`config.mk`:
```
export PLATFORM = asap7
export DESIGN_NAME = busy_timer_bank_flat
export DESIGN_NICKNAME = d
export VERILOG_FILES = /design/src/rtl/busy_timer_bank_if.sv /design/src/rtl/busy_timer_bank.sv /design/src/flat_wrapper.sv
export SDC_FILE = /design/constraint.sdc
export NUM_CORES = 1
export LEC_CHECK = 0
export ABC_CLOCK_PERIOD_IN_PS = 1400
export BUFFER_PORTS_ARGS = -buffer_cell BUFx2_ASAP7_75t_R
export CORE_MARGIN = 1
export CORE_UTILIZATION = 45
export CORNER = WC
export DETAILED_ROUTE_END_ITERATION = 7
export SLEW_MARGIN = 40
export SYNTH_ARGS = -nofsm -noshare
export SYNTH_HDL_FRONTEND = slang
export SYNTH_SLANG_ARGS = --single-unit
```
`constraint.sdc`:
```
# times in ps, capacitances in fF
create_clock -name i_clk -period 1400 [get_ports i_clk]
set_input_delay 210 -clock i_clk [delete_from_list [all_inputs] [get_ports i_clk]]
set_output_delay 210 -clock i_clk [all_outputs]
set_load 1 [all_outputs]
```
`src/rtl/busy_timer_bank_if.sv`:
```
// Request/status bundle for busy_timer_bank: per-channel start/abort requests,
// the global mode and amount, and the per-channel ack/busy/done status back.
// master drives requests (requester side), slave is the timer bank.
interface busy_timer_bank_if #(
  parameter int NCH   = 4,
  parameter int WIDTH = 16
);
  logic [NCH-1:0]   i_start;
  logic [NCH-1:0]   i_abort;
  logic [1:0]       i_mode;
  logic [WIDTH-1:0] i_amount;
  logic [NCH-1:0]   o_ack;
  logic [NCH-1:0]   o_busy;
  logic [NCH-1:0]   o_done;
  logic             o_any_busy;

  modport master (
    output i_start, i_abort, i_mode, i_amount,
    input  o_ack, o_busy, o_done, o_any_busy
  );

  modport slave (
    input  i_start, i_abort, i_mode, i_amount,
    output o_ack, o_busy, o_done, o_any_busy
  );
endinterface

```
`src/rtl/busy_timer_bank.sv`:
```
// Purpose: bank of NCH independent busy timers (one-shot / retriggerable / periodic).
// Latency: accept on edge N -> o_busy for cycles N+1..N+amt, o_done pulse in the cycle after.
// Backpressure: o_ack withheld while a channel is busy (except retriggerable); requester holds i_start.
// Ports:
//   i_clk, i_reset     clock and asynchronous active-high reset
//   bus.i_start/abort  per-channel start request and abort
//   bus.i_mode         00 one-shot, 01 retriggerable, 10 periodic, 11 one-shot
//   bus.i_amount       busy length sampled at accept, 0 selects DEFAULT_AMOUNT
//   bus.o_ack/busy     combinational accept strobe / counter-nonzero per channel
//   bus.o_done         registered end-of-period pulse per channel
//   bus.o_any_busy     OR of all o_busy
module busy_timer_bank #(
  parameter int NCH            = 4,
  parameter int WIDTH          = 16,
  parameter int DEFAULT_AMOUNT = 1000
) (
  input  logic                 i_clk,
  input  logic                 i_reset,
  busy_timer_bank_if.slave     bus
);

  localparam logic [WIDTH-1:0] DEF_AMT = WIDTH'(DEFAULT_AMOUNT);
  localparam logic [WIDTH-1:0] ONE     = WIDTH'(1);

  logic [WIDTH-1:0]           amt_eff;
  logic                       mode_retrig;
  logic                       mode_periodic;
  logic [NCH-1:0]             ack;
  logic [NCH-1:0]             busy;
  logic [NCH-1:0][WIDTH-1:0]  cnt_q, cnt_d;
  logic [NCH-1:0][WIDTH-1:0]  reload_q, reload_d;
  logic [NCH-1:0]             done_q, done_d;

  assign amt_eff       = (bus.i_amount == '0) ? DEF_AMT : bus.i_amount;
  assign mode_retrig   = (bus.i_mode == 2'b01);
  assign mode_periodic = (bus.i_mode == 2'b10);

  always_comb begin
    cnt_d    = cnt_q;
    reload_d = reload_q;
    done_d   = '0;
    ack      = '0;
    busy     = '0;
    for (int c = 0; c < NCH; c++) begin
      busy[c] = (cnt_q[c] != '0);
      // Abort masks the start so an abort+start pair never acks.
      ack[c]  = bus.i_start[c] & ~bus.i_abort[c] & (~busy[c] | mode_retrig);

      if (bus.i_abort[c]) begin
        cnt_d[c] = '0;
      end else if (ack[c]) begin
        cnt_d[c]    = amt_eff;
        reload_d[c] = amt_eff;
      end else if ((cnt_q[c] == ONE) && mode_periodic) begin
        cnt_d[c] = reload_q[c];
      end else if (busy[c]) begin
        cnt_d[c] = cnt_q[c] - ONE;
      end

      // End of period unless this edge aborts or retriggers the channel.
      done_d[c] = (cnt_q[c] == ONE) & ~bus.i_abort[c] & ~ack[c];
    end
  end

  always_ff @(posedge i_clk or posedge i_reset) begin
    if (i_reset) begin
      cnt_q    <= '0;
      reload_q <= '0;
      done_q   <= '0;
    end else begin
      cnt_q    <= cnt_d;
      reload_q <= reload_d;
      done_q   <= done_d;
    end
  end

  // No edge accepts while reset is asserted, so the strobe is held low then.
  assign bus.o_ack      = ack & {NCH{~i_reset}};
  assign bus.o_busy     = busy;
  assign bus.o_done     = done_q;
  assign bus.o_any_busy = |busy;

endmodule

```
`src/flat_wrapper.sv`:
```
// flat-port wrapper written by rule: the top's interface ports become plain ports
module busy_timer_bank_flat 
#(
  parameter int NCH            = 4,
  parameter int WIDTH          = 16,
  parameter int DEFAULT_AMOUNT = 1000
)
  (i_clk, i_reset, bus_i_start, bus_i_abort, bus_i_mode, bus_i_amount, bus_o_ack, bus_o_busy, bus_o_done, bus_o_any_busy);
  busy_timer_bank_if #(.NCH(NCH), .WIDTH(WIDTH)) bus_i ();
  input  logic i_clk;
  input  logic i_reset;
  input wire logic [$bits(bus_i.i_start)-1:0] bus_i_start;
  input wire logic [$bits(bus_i.i_abort)-1:0] bus_i_abort;
  input wire logic [$bits(bus_i.i_mode)-1:0] bus_i_mode;
  input wire logic [$bits(bus_i.i_amount)-1:0] bus_i_amount;
  output wire logic [$bits(bus_i.o_ack)-1:0] bus_o_ack;
  output wire logic [$bits(bus_i.o_busy)-1:0] bus_o_busy;
  output wire logic [$bits(bus_i.o_done)-1:0] bus_o_done;
  output wire logic [$bits(bus_i.o_any_busy)-1:0] bus_o_any_busy;
  assign bus_i.i_start = bus_i_start;
  assign bus_i.i_abort = bus_i_abort;
  assign bus_i.i_mode = bus_i_mode;
  assign bus_i.i_amount = bus_i_amount;
  assign bus_o_ack = bus_i.o_ack;
  assign bus_o_busy = bus_i.o_busy;
  assign bus_o_done = bus_i.o_done;
  assign bus_o_any_busy = bus_i.o_any_busy;
  busy_timer_bank #(.NCH(NCH), .WIDTH(WIDTH), .DEFAULT_AMOUNT(DEFAULT_AMOUNT)) u_core (.i_clk(i_clk), .i_reset(i_reset), .bus(bus_i));
endmodule
```
**After elaboration in Yosys (flattened, before gate mapping)**

Index checks and enable logic that the tools add are counted.
Widths: inputs -> output; s select.

- Output and inout bits: 13
- Flip-flop bits (word level): 132
- Bits of input ports: 28
- Logic and storage cells: 88

- Add/subtract/negate cells: 4
- Reductions and logical operators: 18
- Equality and inequality tests: 6
- Multiplexer cells: 17
- Bitwise operators: 34

Operators with widths:

| cell | count |
|---|---|
| $mux 16 | 17 |
| $eq 16x1->1 const B | 4 |
| $reduce_bool 16->1 | 4 |
| $sub 16x1->16 const B | 4 |
| $and 1x1->1 | 16 |
| $logic_not 16->1 | 1 |
| $reduce_bool 4->1 | 4 |
| $not 1->1 | 13 |
| $reduce_and 2->1 | 4 |
| $and 4x4->4 | 1 |
| $logic_and 1x1->1 | 4 |
| $or 1x1->1 | 4 |
| $reduce_or 4->1 | 1 |
| $eq 2x1->1 const B | 1 |
| $eq 2x2->1 const B | 1 |

**Logic depth before layout (Yosys ltp)**

Gate-level depths: netlist (run 1).

- Depth in word-level cells: 6
- Mapped depth: 9
- Gate-level depth less buffers: 7

**Worst setup path before layout (run 1)**

OpenSTA, ideal clock, no wires.

- Path type: input to output
- Start: input i_reset
- End: output bus_o_ack[0]
- Path buffers: 0
- Data arrival time: 1,028.4 ps
- Data required time: 1,190.0 ps
- Stages on the path: 2
- Slack: 161.6 ps
- Path through: INVx1 AND3x1

- Word-level cells in the longest chain between the ends: 2

RTL lines:

| what | RTL line | text |
|---|---|---|
| from (decl) | flat_wrapper.sv:11 | `input logic i_reset;` |
| $not 1->1 | busy_timer_bank.sv:78 | `assign bus.o_ack = ack & {NCH{~i_reset}};` |
| $and 4x4->4 | busy_timer_bank.sv:78 |  |
| to (decl) | flat_wrapper.sv:16 | `output wire logic [$bits(bus_i.o_ack)-1:0] bus_o_ack;` |

Every way passes these cells.

**Worst setup path after layout (run 1)**

- Start: register u_core.cnt_q[32] (netlist name)
- End: output bus_o_ack[2]

- Word-level cells in the longest chain between the ends: 5

RTL lines:

| what | RTL line | text |
|---|---|---|
| from (decl) | busy_timer_bank.sv:30 | `logic [NCH-1:0][WIDTH-1:0] cnt_q, cnt_d;` |
| from (signal assigned) | busy_timer_bank.sv:71 | `cnt_q <= cnt_d;` |
| $reduce_bool 16->1 | busy_timer_bank.sv:45 | `busy[c] = (cnt_q[c] != '0);` |
| $not 1->1 | busy_timer_bank.sv:47 | `ack[c] = bus.i_start[c] & ~bus.i_abort[c] & (~busy[c] \| mode_retrig);` |
| $or 1x1->1 | busy_timer_bank.sv:47 |  |
| $and 1x1->1 | busy_timer_bank.sv:47 |  |
| $and 4x4->4 | busy_timer_bank.sv:78 |  |

Every way passes these cells.

==> reports/metrics.yaml, run 1 <==
status: "finished, final reports clean"
crit_type: "reg -> out"
die_h_um: 17.8
period_needed_ps: 799
slew_headroom_pct: 43.8
crit_arrival_ps: 589
crit_family: "simple AND/OR/NAND/NOR gates"
timing.rr.start: "u_core.cnt_q[48]"
ctsHoldBuffers: 0
path_clk_slew_ps: 23
finalCritPeriodShare_pct: 57.1
netlist.area_leader.share_pct: 44.3
cts-buffers-inserted: 17
clk_path_buf_depth: 2
syn_area_um2: 113
rsz0062_at_grt: "false"
path_cells: "AND5x2, AND3x2, AND3x4, OA21x2, AND2x2, BUFx2"
port_buffers: 40
p_total_w: 0.000492
required_ps: 1190
r2r_setup_slack_ps: 714
post_drt_wl_per_cell_um: 2.35
crit_buf_inv: 1
critPathMaxFanout: 15
peakVddDrop_mv: 1.13
grt_pass1_vias: 6928
clock_skew_ps: 8.77
leakage_nw: 1200
synthDistinctLibCells: 40
core_region_area_um2: 247
r2r-end: "u_core.cnt_q[59]"
cts_tree: "built"
cp_num_cells: 6
clkSinkCount: 132
drtIter0Drc: 173
rows: 58
ys_warn_count: 1
fillers: 1230
dieArea_um2: 318
viasPerCell: 7.55
tns_ps: 0
maxCapViolCount: 0
grt_overflow: 0
worstMarginPinSlew_ps: 180
final_cell_mix: "DFFASRHQNx1, TIEHIx1, OA21x2"
endpoint: "bus_o_ack[2]"
place_congestion: 0.578
reg2reg_depth: 7
insertedDiodeCount: 0
critical_path.startpoint: "u_core.cnt_q[32]"
vias: 7645
crit_path_end_kind: "output pin"
synth-async-reset-ratio_pct: 100
firstDrtPassIters: 4
drv_slew: 0
p_per_area_nw_per_um2: 3950
dp_hpwl_um: 1590
setup_violations: 0
drc_errors: 0
cp-start-kind: "flop"
ys.flop_type: "DFFASRHQNx1"
grt_pass1_wl_um: 3700
clock_latency_ps: 124
cts_resized: 0
drive_gt1_share_pct: 37.7
hp-class: "reg -> reg"
io-pin-count: 41
synthToLayoutAreaGrowth_pct: 10.3
ctsHtreeMaxLevel: 4
cp_slowest_stage_delay_ps: 124
wirelength_um: 2380
root_buffer: "BUFx4"
yosys-top-cells-area: "DFFASRHQNx1, OA21x2, OA211x2"
hold_viol_final: 0
chipWidth_um: 17.8
grt_max_degree: 65
synthCells: 760
avgSynthCellArea_um2: 0.149
synth_largest_area_cell: "DFFASRHQNx1"
fin_nets: 912
grtUsageTotal_pct: 9.10
critPathSlowestCell: "DFFASRHQNx1"
postCtsSetupBuffers: 0
clock.fmax_ghz: 1.25
antenna_left: 0
ys_seq_elements: 132
ys_seq_area_share_pct: 44.3
initial_core_util_pct: 45.7
## how the worst min path moves through the flow
stage,end,slack [ps],depth (start not counted),start
after floorplan,u_core.cnt_q[25],92,1,u_core.cnt_q[25]
after global placement,u_core.cnt_q[25],99,1,u_core.cnt_q[25]
after detailed placement,u_core.cnt_q[25],101,1,u_core.cnt_q[25]
after CTS,u_core.cnt_q[25],102,1,u_core.cnt_q[25]
after global routing,u_core.cnt_q[25],104,1,u_core.cnt_q[25]
final,u_core.cnt_q[25],102,1,u_core.cnt_q[25]
## cell type report
| cell class | count | area [um2] | area share [%] |
|---|---|---|---|
| flip-flops and latches | 132 | 50.0 | 40.2 |
| tie cells | 132 | 5.77 | 4.63 |
| repair buffers | 56 | 4.83 | 3.87 |
| well taps | 116 | 3.38 | 2.72 |
| inverters | 48 | 2.20 | 1.77 |
| multi-input cells | 497 | 53.3 | 42.8 |
| clock buffers | 25 | 4.55 | 3.65 |
| clock inverters | 6 | 0.496 | 0.398 |
## routing by layer
| metal | part of all wire, % | wire length (um) | global-route usage [%] |
|---|---|---|---|
| M5 | 2.5 | 60 | 2.50 |
| M3 | 51 | 1220 | 18.5 |
| M2 | 39 | 919 | 21.5 |
| M4 | 7.7 | 184 | 2.08 |
| M6 | 0 | 0 | 0 |
| M7 | 0 | 0 | 0 |
## worst reg2reg max path, stage delays in order (launching register included)
cell         delay [ps]
DFFASRHQNx1         118
AND4x1              112
AND4x1               80
OAI21x1              28
OR2x2                83
BUFx3                99
OA211x2             113
NOR2x1               19
## registers in the layout, indices dropped and copies added, names as in the netlist
signal,flops
u_core.reload_q,64
u_core.bus.o_done,4
u_core.cnt_q,64
## power breakdown
group | internal (W) | total (W) | leakage [nW] | switching, W
clock | 0.0000532 | 0.0000888 | 99.5 | 0.0000355
combinational | 0.000137 | 0.000227 | 788 | 0.0000897
sequential | 0.000141 | 0.000176 | 311 | 0.0000340
## cells by family after synthesis
logic type / Yosys count / share of synthesized area, %
compound gates: 221 / 21.4
xor+xnor: 38 / 5.40
buf+inv: 130 / 8.43
flops: 132 / 44.3
other cells: 1 / 0.0387
simple gates: 238 / 20.5
## through the flow
step / utilization (%) / setup WS, ps / cell area [um2] / cells / hold WS [ps]
after floorplan: - / 162 / 119 / 891 / 92.1
after global placement: 47.8 / 674 / 118 / 970 / 98.8
after detailed placement: 48.1 / 702 / 119 / 977 / 101
after CTS: 50.1 / 600 / 124 / 1008 / 102
after global routing: 50.5 / 581 / 125 / 1012 / 104
final: 50.5 / 601 / 125 / 1012 / 102
## synthesized netlist by cell type (all sizes together), types with 2 or more instances
master     count
AO21          32
INV           48
BUF           82
AND4          27
AO221         13
NAND2         59
OR2           21
XOR2          10
AND3          30
OR4           12
AND2          25
OR3           14
AND5           8
XNOR2         28
DFFASRHQN    132
NOR2          35
OAI21         13
NAND3          5
AOI21         10
AO32           6
OR5            2
OA211         53
OA21          91
No activity file was read; power rests on OpenSTA's default activity.
==> inputs of run 2 (changes only) <==
--- a/config.mk
+++ b/config.mk
@@ -5,7 +5,7 @@
 export SDC_FILE = /design/constraint.sdc
 export NUM_CORES = 1
 export LEC_CHECK = 0
-export ABC_CLOCK_PERIOD_IN_PS = 1400
+export ABC_CLOCK_PERIOD_IN_PS = 810
 export BUFFER_PORTS_ARGS = -buffer_cell BUFx2_ASAP7_75t_R
 export CORE_MARGIN = 1
 export CORE_UTILIZATION = 45
==> constraint.sdc (replaced) <==
# times in ps, capacitances in fF
create_clock -name i_clk -period 810 [get_ports i_clk]
set_input_delay 121.5 -clock i_clk [delete_from_list [all_inputs] [get_ports i_clk]]
set_output_delay 121.5 -clock i_clk [all_outputs]
set_load 1 [all_outputs]
==> run 2 against run 1 <==
Net effect:
- design area grew 0.59%
- final cell count grew 0.40%
- die area is the same
- critical endpoint unchanged
==> reports/metrics.yaml, run 2 (synthesis gave the netlist of run 1 again) <==
maxCapViolCount: 0
required_ps: 689
grt_max_degree: 66
port_buffers: 40
clock_skew_ps: 10.0
fin_nets: 916
rows: 58
tns_ps: 0
slew_headroom_pct: 49.5
clk_path_buf_depth: 2
grt_overflow: 0
dpl_cell_area_um2: 119
peakVddDrop_mv: 2.33
crit_buf_inv: 1
cp_slowest_stage_delay_ps: 123
core_region_area_um2: 247
finalCritPeriodShare_pct: 88.0
drc_errors: 0
vias: 7732
rsz0062_at_grt: "false"
drv_slew: 0
crit_path_end_kind: "output pin"
grt_pass1_wl_um: 3730
insertedDiodeCount: 0
clkSinkCount: 132
cts-buffers-inserted: 17
crit_arrival_ps: 591
root_buffer: "BUFx4"
final_cell_mix: "DFFASRHQNx1, TIEHIx1, OA21x2"
stdcell_area_um2: 125
critPathMaxFanout: 15
path_cells: "AND5x2, AND3x2, AND3x4, OA21x2, AND2x2, BUFx2"
clock_latency_ps: 127
drtIter0Drc: 206
ctsHoldBuffers: 0
dp_hpwl_um: 1630
path_clk_slew_ps: 22
chipWidth_um: 17.8
hold_viol_final: 0
clock.fmax_ghz: 1.40
firstDrtPassIters: 4
crit_type: "reg -> out"
setup_violations: 0
p_per_area_nw_per_um2: 6710
post_drt_wl_per_cell_um: 2.38
initial_core_util_pct: 45.7
place_congestion: 0.581
cts_resized: 0
dieArea_um2: 318
antenna_left: 0
ctsHtreeMaxLevel: 4
critPathSlowestCell: "DFFASRHQNx1"
status: "finished, final reports clean"
crit_family: "simple AND/OR/NAND/NOR gates"
synthToLayoutAreaGrowth_pct: 11.0
worst_hold_slack_ps: 9.06
period_needed_ps: 713
die_h_um: 17.8
cts_tree: "built"
leakage_nw: 1220
drive_gt1_share_pct: 38.0
grtUsageTotal_pct: 9.22
postCtsSetupBuffers: 0
wirelength_um: 2420
viasPerCell: 7.61
hp-class: "in -> async"
grt_pass1_vias: 6932
cp-start-kind: "flop"
worstMarginPinSlew_ps: 161
io-pin-count: 41
-- run 2: cell count changes in the layout (fill, tap and decap cells not counted), moves of 2 or more --
cell / change
BUFx12: +2
INVx3: +2
BUFx10: -3
BUFx3: +2
BUFx2: -5
INVx5: +2
INVx4: +2
-- run 2: layout make-up --
type	count	area (um2)
Inverter	48	2.22
Timing Repair Buffer	60	5.96
Fill cell	1265	122
Clock inverter	12	1.01
Tap cell	116	3.38
Clock buffer	19	3.62
Tie cell	132	5.77
Multi-Input combinational cell	497	53.3
Sequential cell	132	50.0
-- run 2: per-stage QoR --
step                util, %  setup WS (ps)  total power (W)  cells
finish                 50.7           97.5         0.000841   1016
global route           50.7           80.7         0.000868   1016
CTS                    50.2           99.4         0.000839   1010
detailed placement     48.3            221         0.000696    979
global placement       47.8            201         0.000689    970
floorplan                 -            132         0.000690    891
-- run 2: power breakdown --
part / switching [W] / total (W) / internal (W)
sequential: 0.0000592 / 0.000303 / 0.000244
clock: 0.0000647 / 0.000143 / 0.0000778
combinational: 0.000156 / 0.000395 / 0.000239
total: 0.000280 / 0.000841 / 0.000560
-- run 2: worst paths after layout --
kind / slack, ps / from / to / cells after the start
setup / recovery: 97 / u_core.cnt_q[32] / bus_o_ack[2] / 6
hold / removal: 9 / i_reset / u_core.cnt_q[59] / 2
setup reg to reg: 209 / u_core.cnt_q[48] / u_core.cnt_q[63] / 8
hold reg to reg: 99 / u_core.cnt_q[25] / u_core.cnt_q[25] / 1
max in group asynchronous: 630 / i_reset / u_core.reload_q[13] / 4
min in group i_clk: 23 / bus_i_abort[0] / u_core.bus.o_done[0] / 3
-- run 2: layer usage --
| layer | GRT usage (%) | share of wire (%) | vias to the layer above | wire (um) |
|---|---|---|---|---|
| M2 | 22.1 | 39 | 4419 | 933 |
| M1 | - | - | 2755 | - |
| M7 | 0 | 0 | - | 0 |
| M6 | 0 | 0 | 0 | 0 |
| M5 | 2.28 | 2.8 | 0 | 67 |
| M3 | 18.5 | 50 | 484 | 1200 |
| M4 | 2.37 | 9.1 | 74 | 220 |
==> inputs of run 3 (changes only) <==
--- a/config.mk
+++ b/config.mk
@@ -7,10 +7,13 @@
 export LEC_CHECK = 0
 export ABC_CLOCK_PERIOD_IN_PS = 810
 export BUFFER_PORTS_ARGS = -buffer_cell BUFx2_ASAP7_75t_R
+export CELL_PAD_IN_SITES_DETAIL_PLACEMENT = 1
+export CELL_PAD_IN_SITES_GLOBAL_PLACEMENT = 1
 export CORE_MARGIN = 1
 export CORE_UTILIZATION = 45
 export CORNER = WC
 export DETAILED_ROUTE_END_ITERATION = 7
+export PLACE_DENSITY_LB_ADDON = 0.1
 export SLEW_MARGIN = 40
 export SYNTH_ARGS = -nofsm -noshare
 export SYNTH_HDL_FRONTEND = slang
==> run 3 against run 2 <==
Net effect:
- non-clock buffer count is 4 lower
- final cell count shrank 0.30%
- critical path type unchanged
- register-to-register slack got worse by 12 ps
==> reports/metrics.yaml, run 3 (synthesis gave the netlist of run 1 again) <==
status: "finished, final reports clean"
initial_core_util_pct: 45.7
chipWidth_um: 17.8
fillers: 1603
seqPwrFrac_pct: 35.5
die_h_um: 17.8
grt_max_degree: 54
dp_hpwl_um: 1710
critPathMaxFanout: 15
drtIter0Drc: 111
cts-buffers-inserted: 17
ctsHtreeMaxLevel: 4
stdcell_area_um2: 125
drv_slew: 0
core_region_area_um2: 247
grt_pass1_wl_um: 3950
clk_path_buf_depth: 2
clock_latency_ps: 125
grt_overflow: 0
rsz0062_at_grt: "false"
wirelength_um: 2540
postCtsSetupBuffers: 0
vias: 7628
place_congestion: 0.578
clkSinkCount: 132
peakVddDrop_mv: 1.80
required_ps: 689
slew_headroom_pct: 45.8
drive_gt1_share_pct: 37.9
tns_ps: 0
hold_viol_final: 0
maxCapViolCount: 0
path_clk_slew_ps: 23
firstDrtPassIters: 4
hp-class: "in -> reg"
crit_type: "reg -> out"
clock.fmax_ghz: 1.41
port_buffers: 40
dpl_cell_area_um2: 120
worstMarginPinSlew_ps: 174
antenna_left: 0
final_cell_mix: "DFFASRHQNx1, TIEHIx1, OA21x2"
timing.rr.start: "u_core.cnt_q[16]"
swShare_pct: 32.8
insertedDiodeCount: 0
p_per_area_nw_per_um2: 6850
min_from: "bus_i_abort[0]"
cp-start-kind: "flop"
worst_hold_slack_ps: 28.0
root_buffer: "BUFx4"
grt_pass1_vias: 7183
clockPowerShare_pct: 18.3
p_sw_w: 0.000280
fin_nets: 912
dieArea_um2: 318
crit_arrival_ps: 588
rows: 58
viasPerCell: 7.53
grtUsageTotal_pct: 9.76
leakage_nw: 1210
combPwrFrac_pct: 46.3
clock_skew_ps: 9.52
ctsHoldBuffers: 0
post_drt_wl_per_cell_um: 2.51
final_util_pct: 50.5
cts_resized: 0
finalCritPeriodShare_pct: 87.7
drc_errors: 0
critical_path.startpoint: "u_core.cnt_q[32]"
fin_cells: 1013
crit_path_end_kind: "output pin"
io-pin-count: 41
intPower_w: 0.000573
synthToLayoutAreaGrowth_pct: 10.5
placed_cells: 981
cts_tree: "built"
period_needed_ps: 710
setup_violations: 0
-- run 3: cell count changes in the layout (fill, tap and decap cells not counted), moves of 2 or more --
cell,previous run,this run
BUFx3,10,6
INVx3,6,2
BUFx10,16,19
BUFx2,41,44
BUFx16f,2,0
-- run 3: path summary, 6_finish.rpt --
path                       depth (start not counted)  slack (ps)                    to
setup / recovery                                   6         100          bus_o_ack[2]
hold / removal                                     3          28  u_core.bus.o_done[0]
setup reg to reg                                   8         196   u_core.reload_q[24]
hold reg to reg                                    1         101      u_core.cnt_q[25]
max in group asynchronous                          5         511      u_core.cnt_q[25]
min in group asynchronous                          2          32   u_core.reload_q[54]
-- run 3: routing by layer --
metal  routed length [um]  up-vias  track usage, %
M7                      0        -               0
M4                    180       43            2.11
M3                   1310      353            20.2
M5                     47        0            2.06
M2                   1010     4483            23.4
M6                      0        0               0
M1                      -     2749               -
-- run 3: metrics by stage --
stage	setup WS [ps]	power [W]
after floorplan	132	0.000690
after detailed placement	207	0.000698
after CTS	97.0	0.000856
final	100	0.000854
after global routing	78.5	0.000884
after global placement	179	0.000689
-- run 3: power by group through the flow --
| stage | Combinational, W | Clock [W] | Sequential [W] |
|---|---|---|---|
| 3_5_place_dp | 0.000392 | 0 | 0.000306 |
| 6_report | 0.000395 | 0.000156 | 0.000303 |
| 3_3_place_gp | 0.000385 | 0 | 0.000304 |
| 5_1_grt | 0.000413 | 0.000162 | 0.000308 |
| 2_1_floorplan | 0.000393 | 0 | 0.000297 |
| 4_1_cts | 0.000395 | 0.000158 | 0.000303 |
-- run 3: area by class of cell --
cell class	instances	area [um2]	area share (%)
Multi-Input combinational cell	497	53.3	42.7
Sequential cell	132	50.0	40.1
Tie cell	132	5.77	4.63
Timing Repair Buffer	56	4.81	3.86
Clock buffer	23	4.40	3.53
Tap cell	116	3.38	2.71
Inverter	48	2.23	1.79
Clock inverter	9	0.802	0.643
-- run 3: worst max-delay path, cell delays in order, from the launching register on --
cell and delay [ps]:
DFFASRHQNx1 122, AND5x2 74, AND3x2 65, AND3x4 54
OA21x2 73, AND2x2 47, BUFx2 28
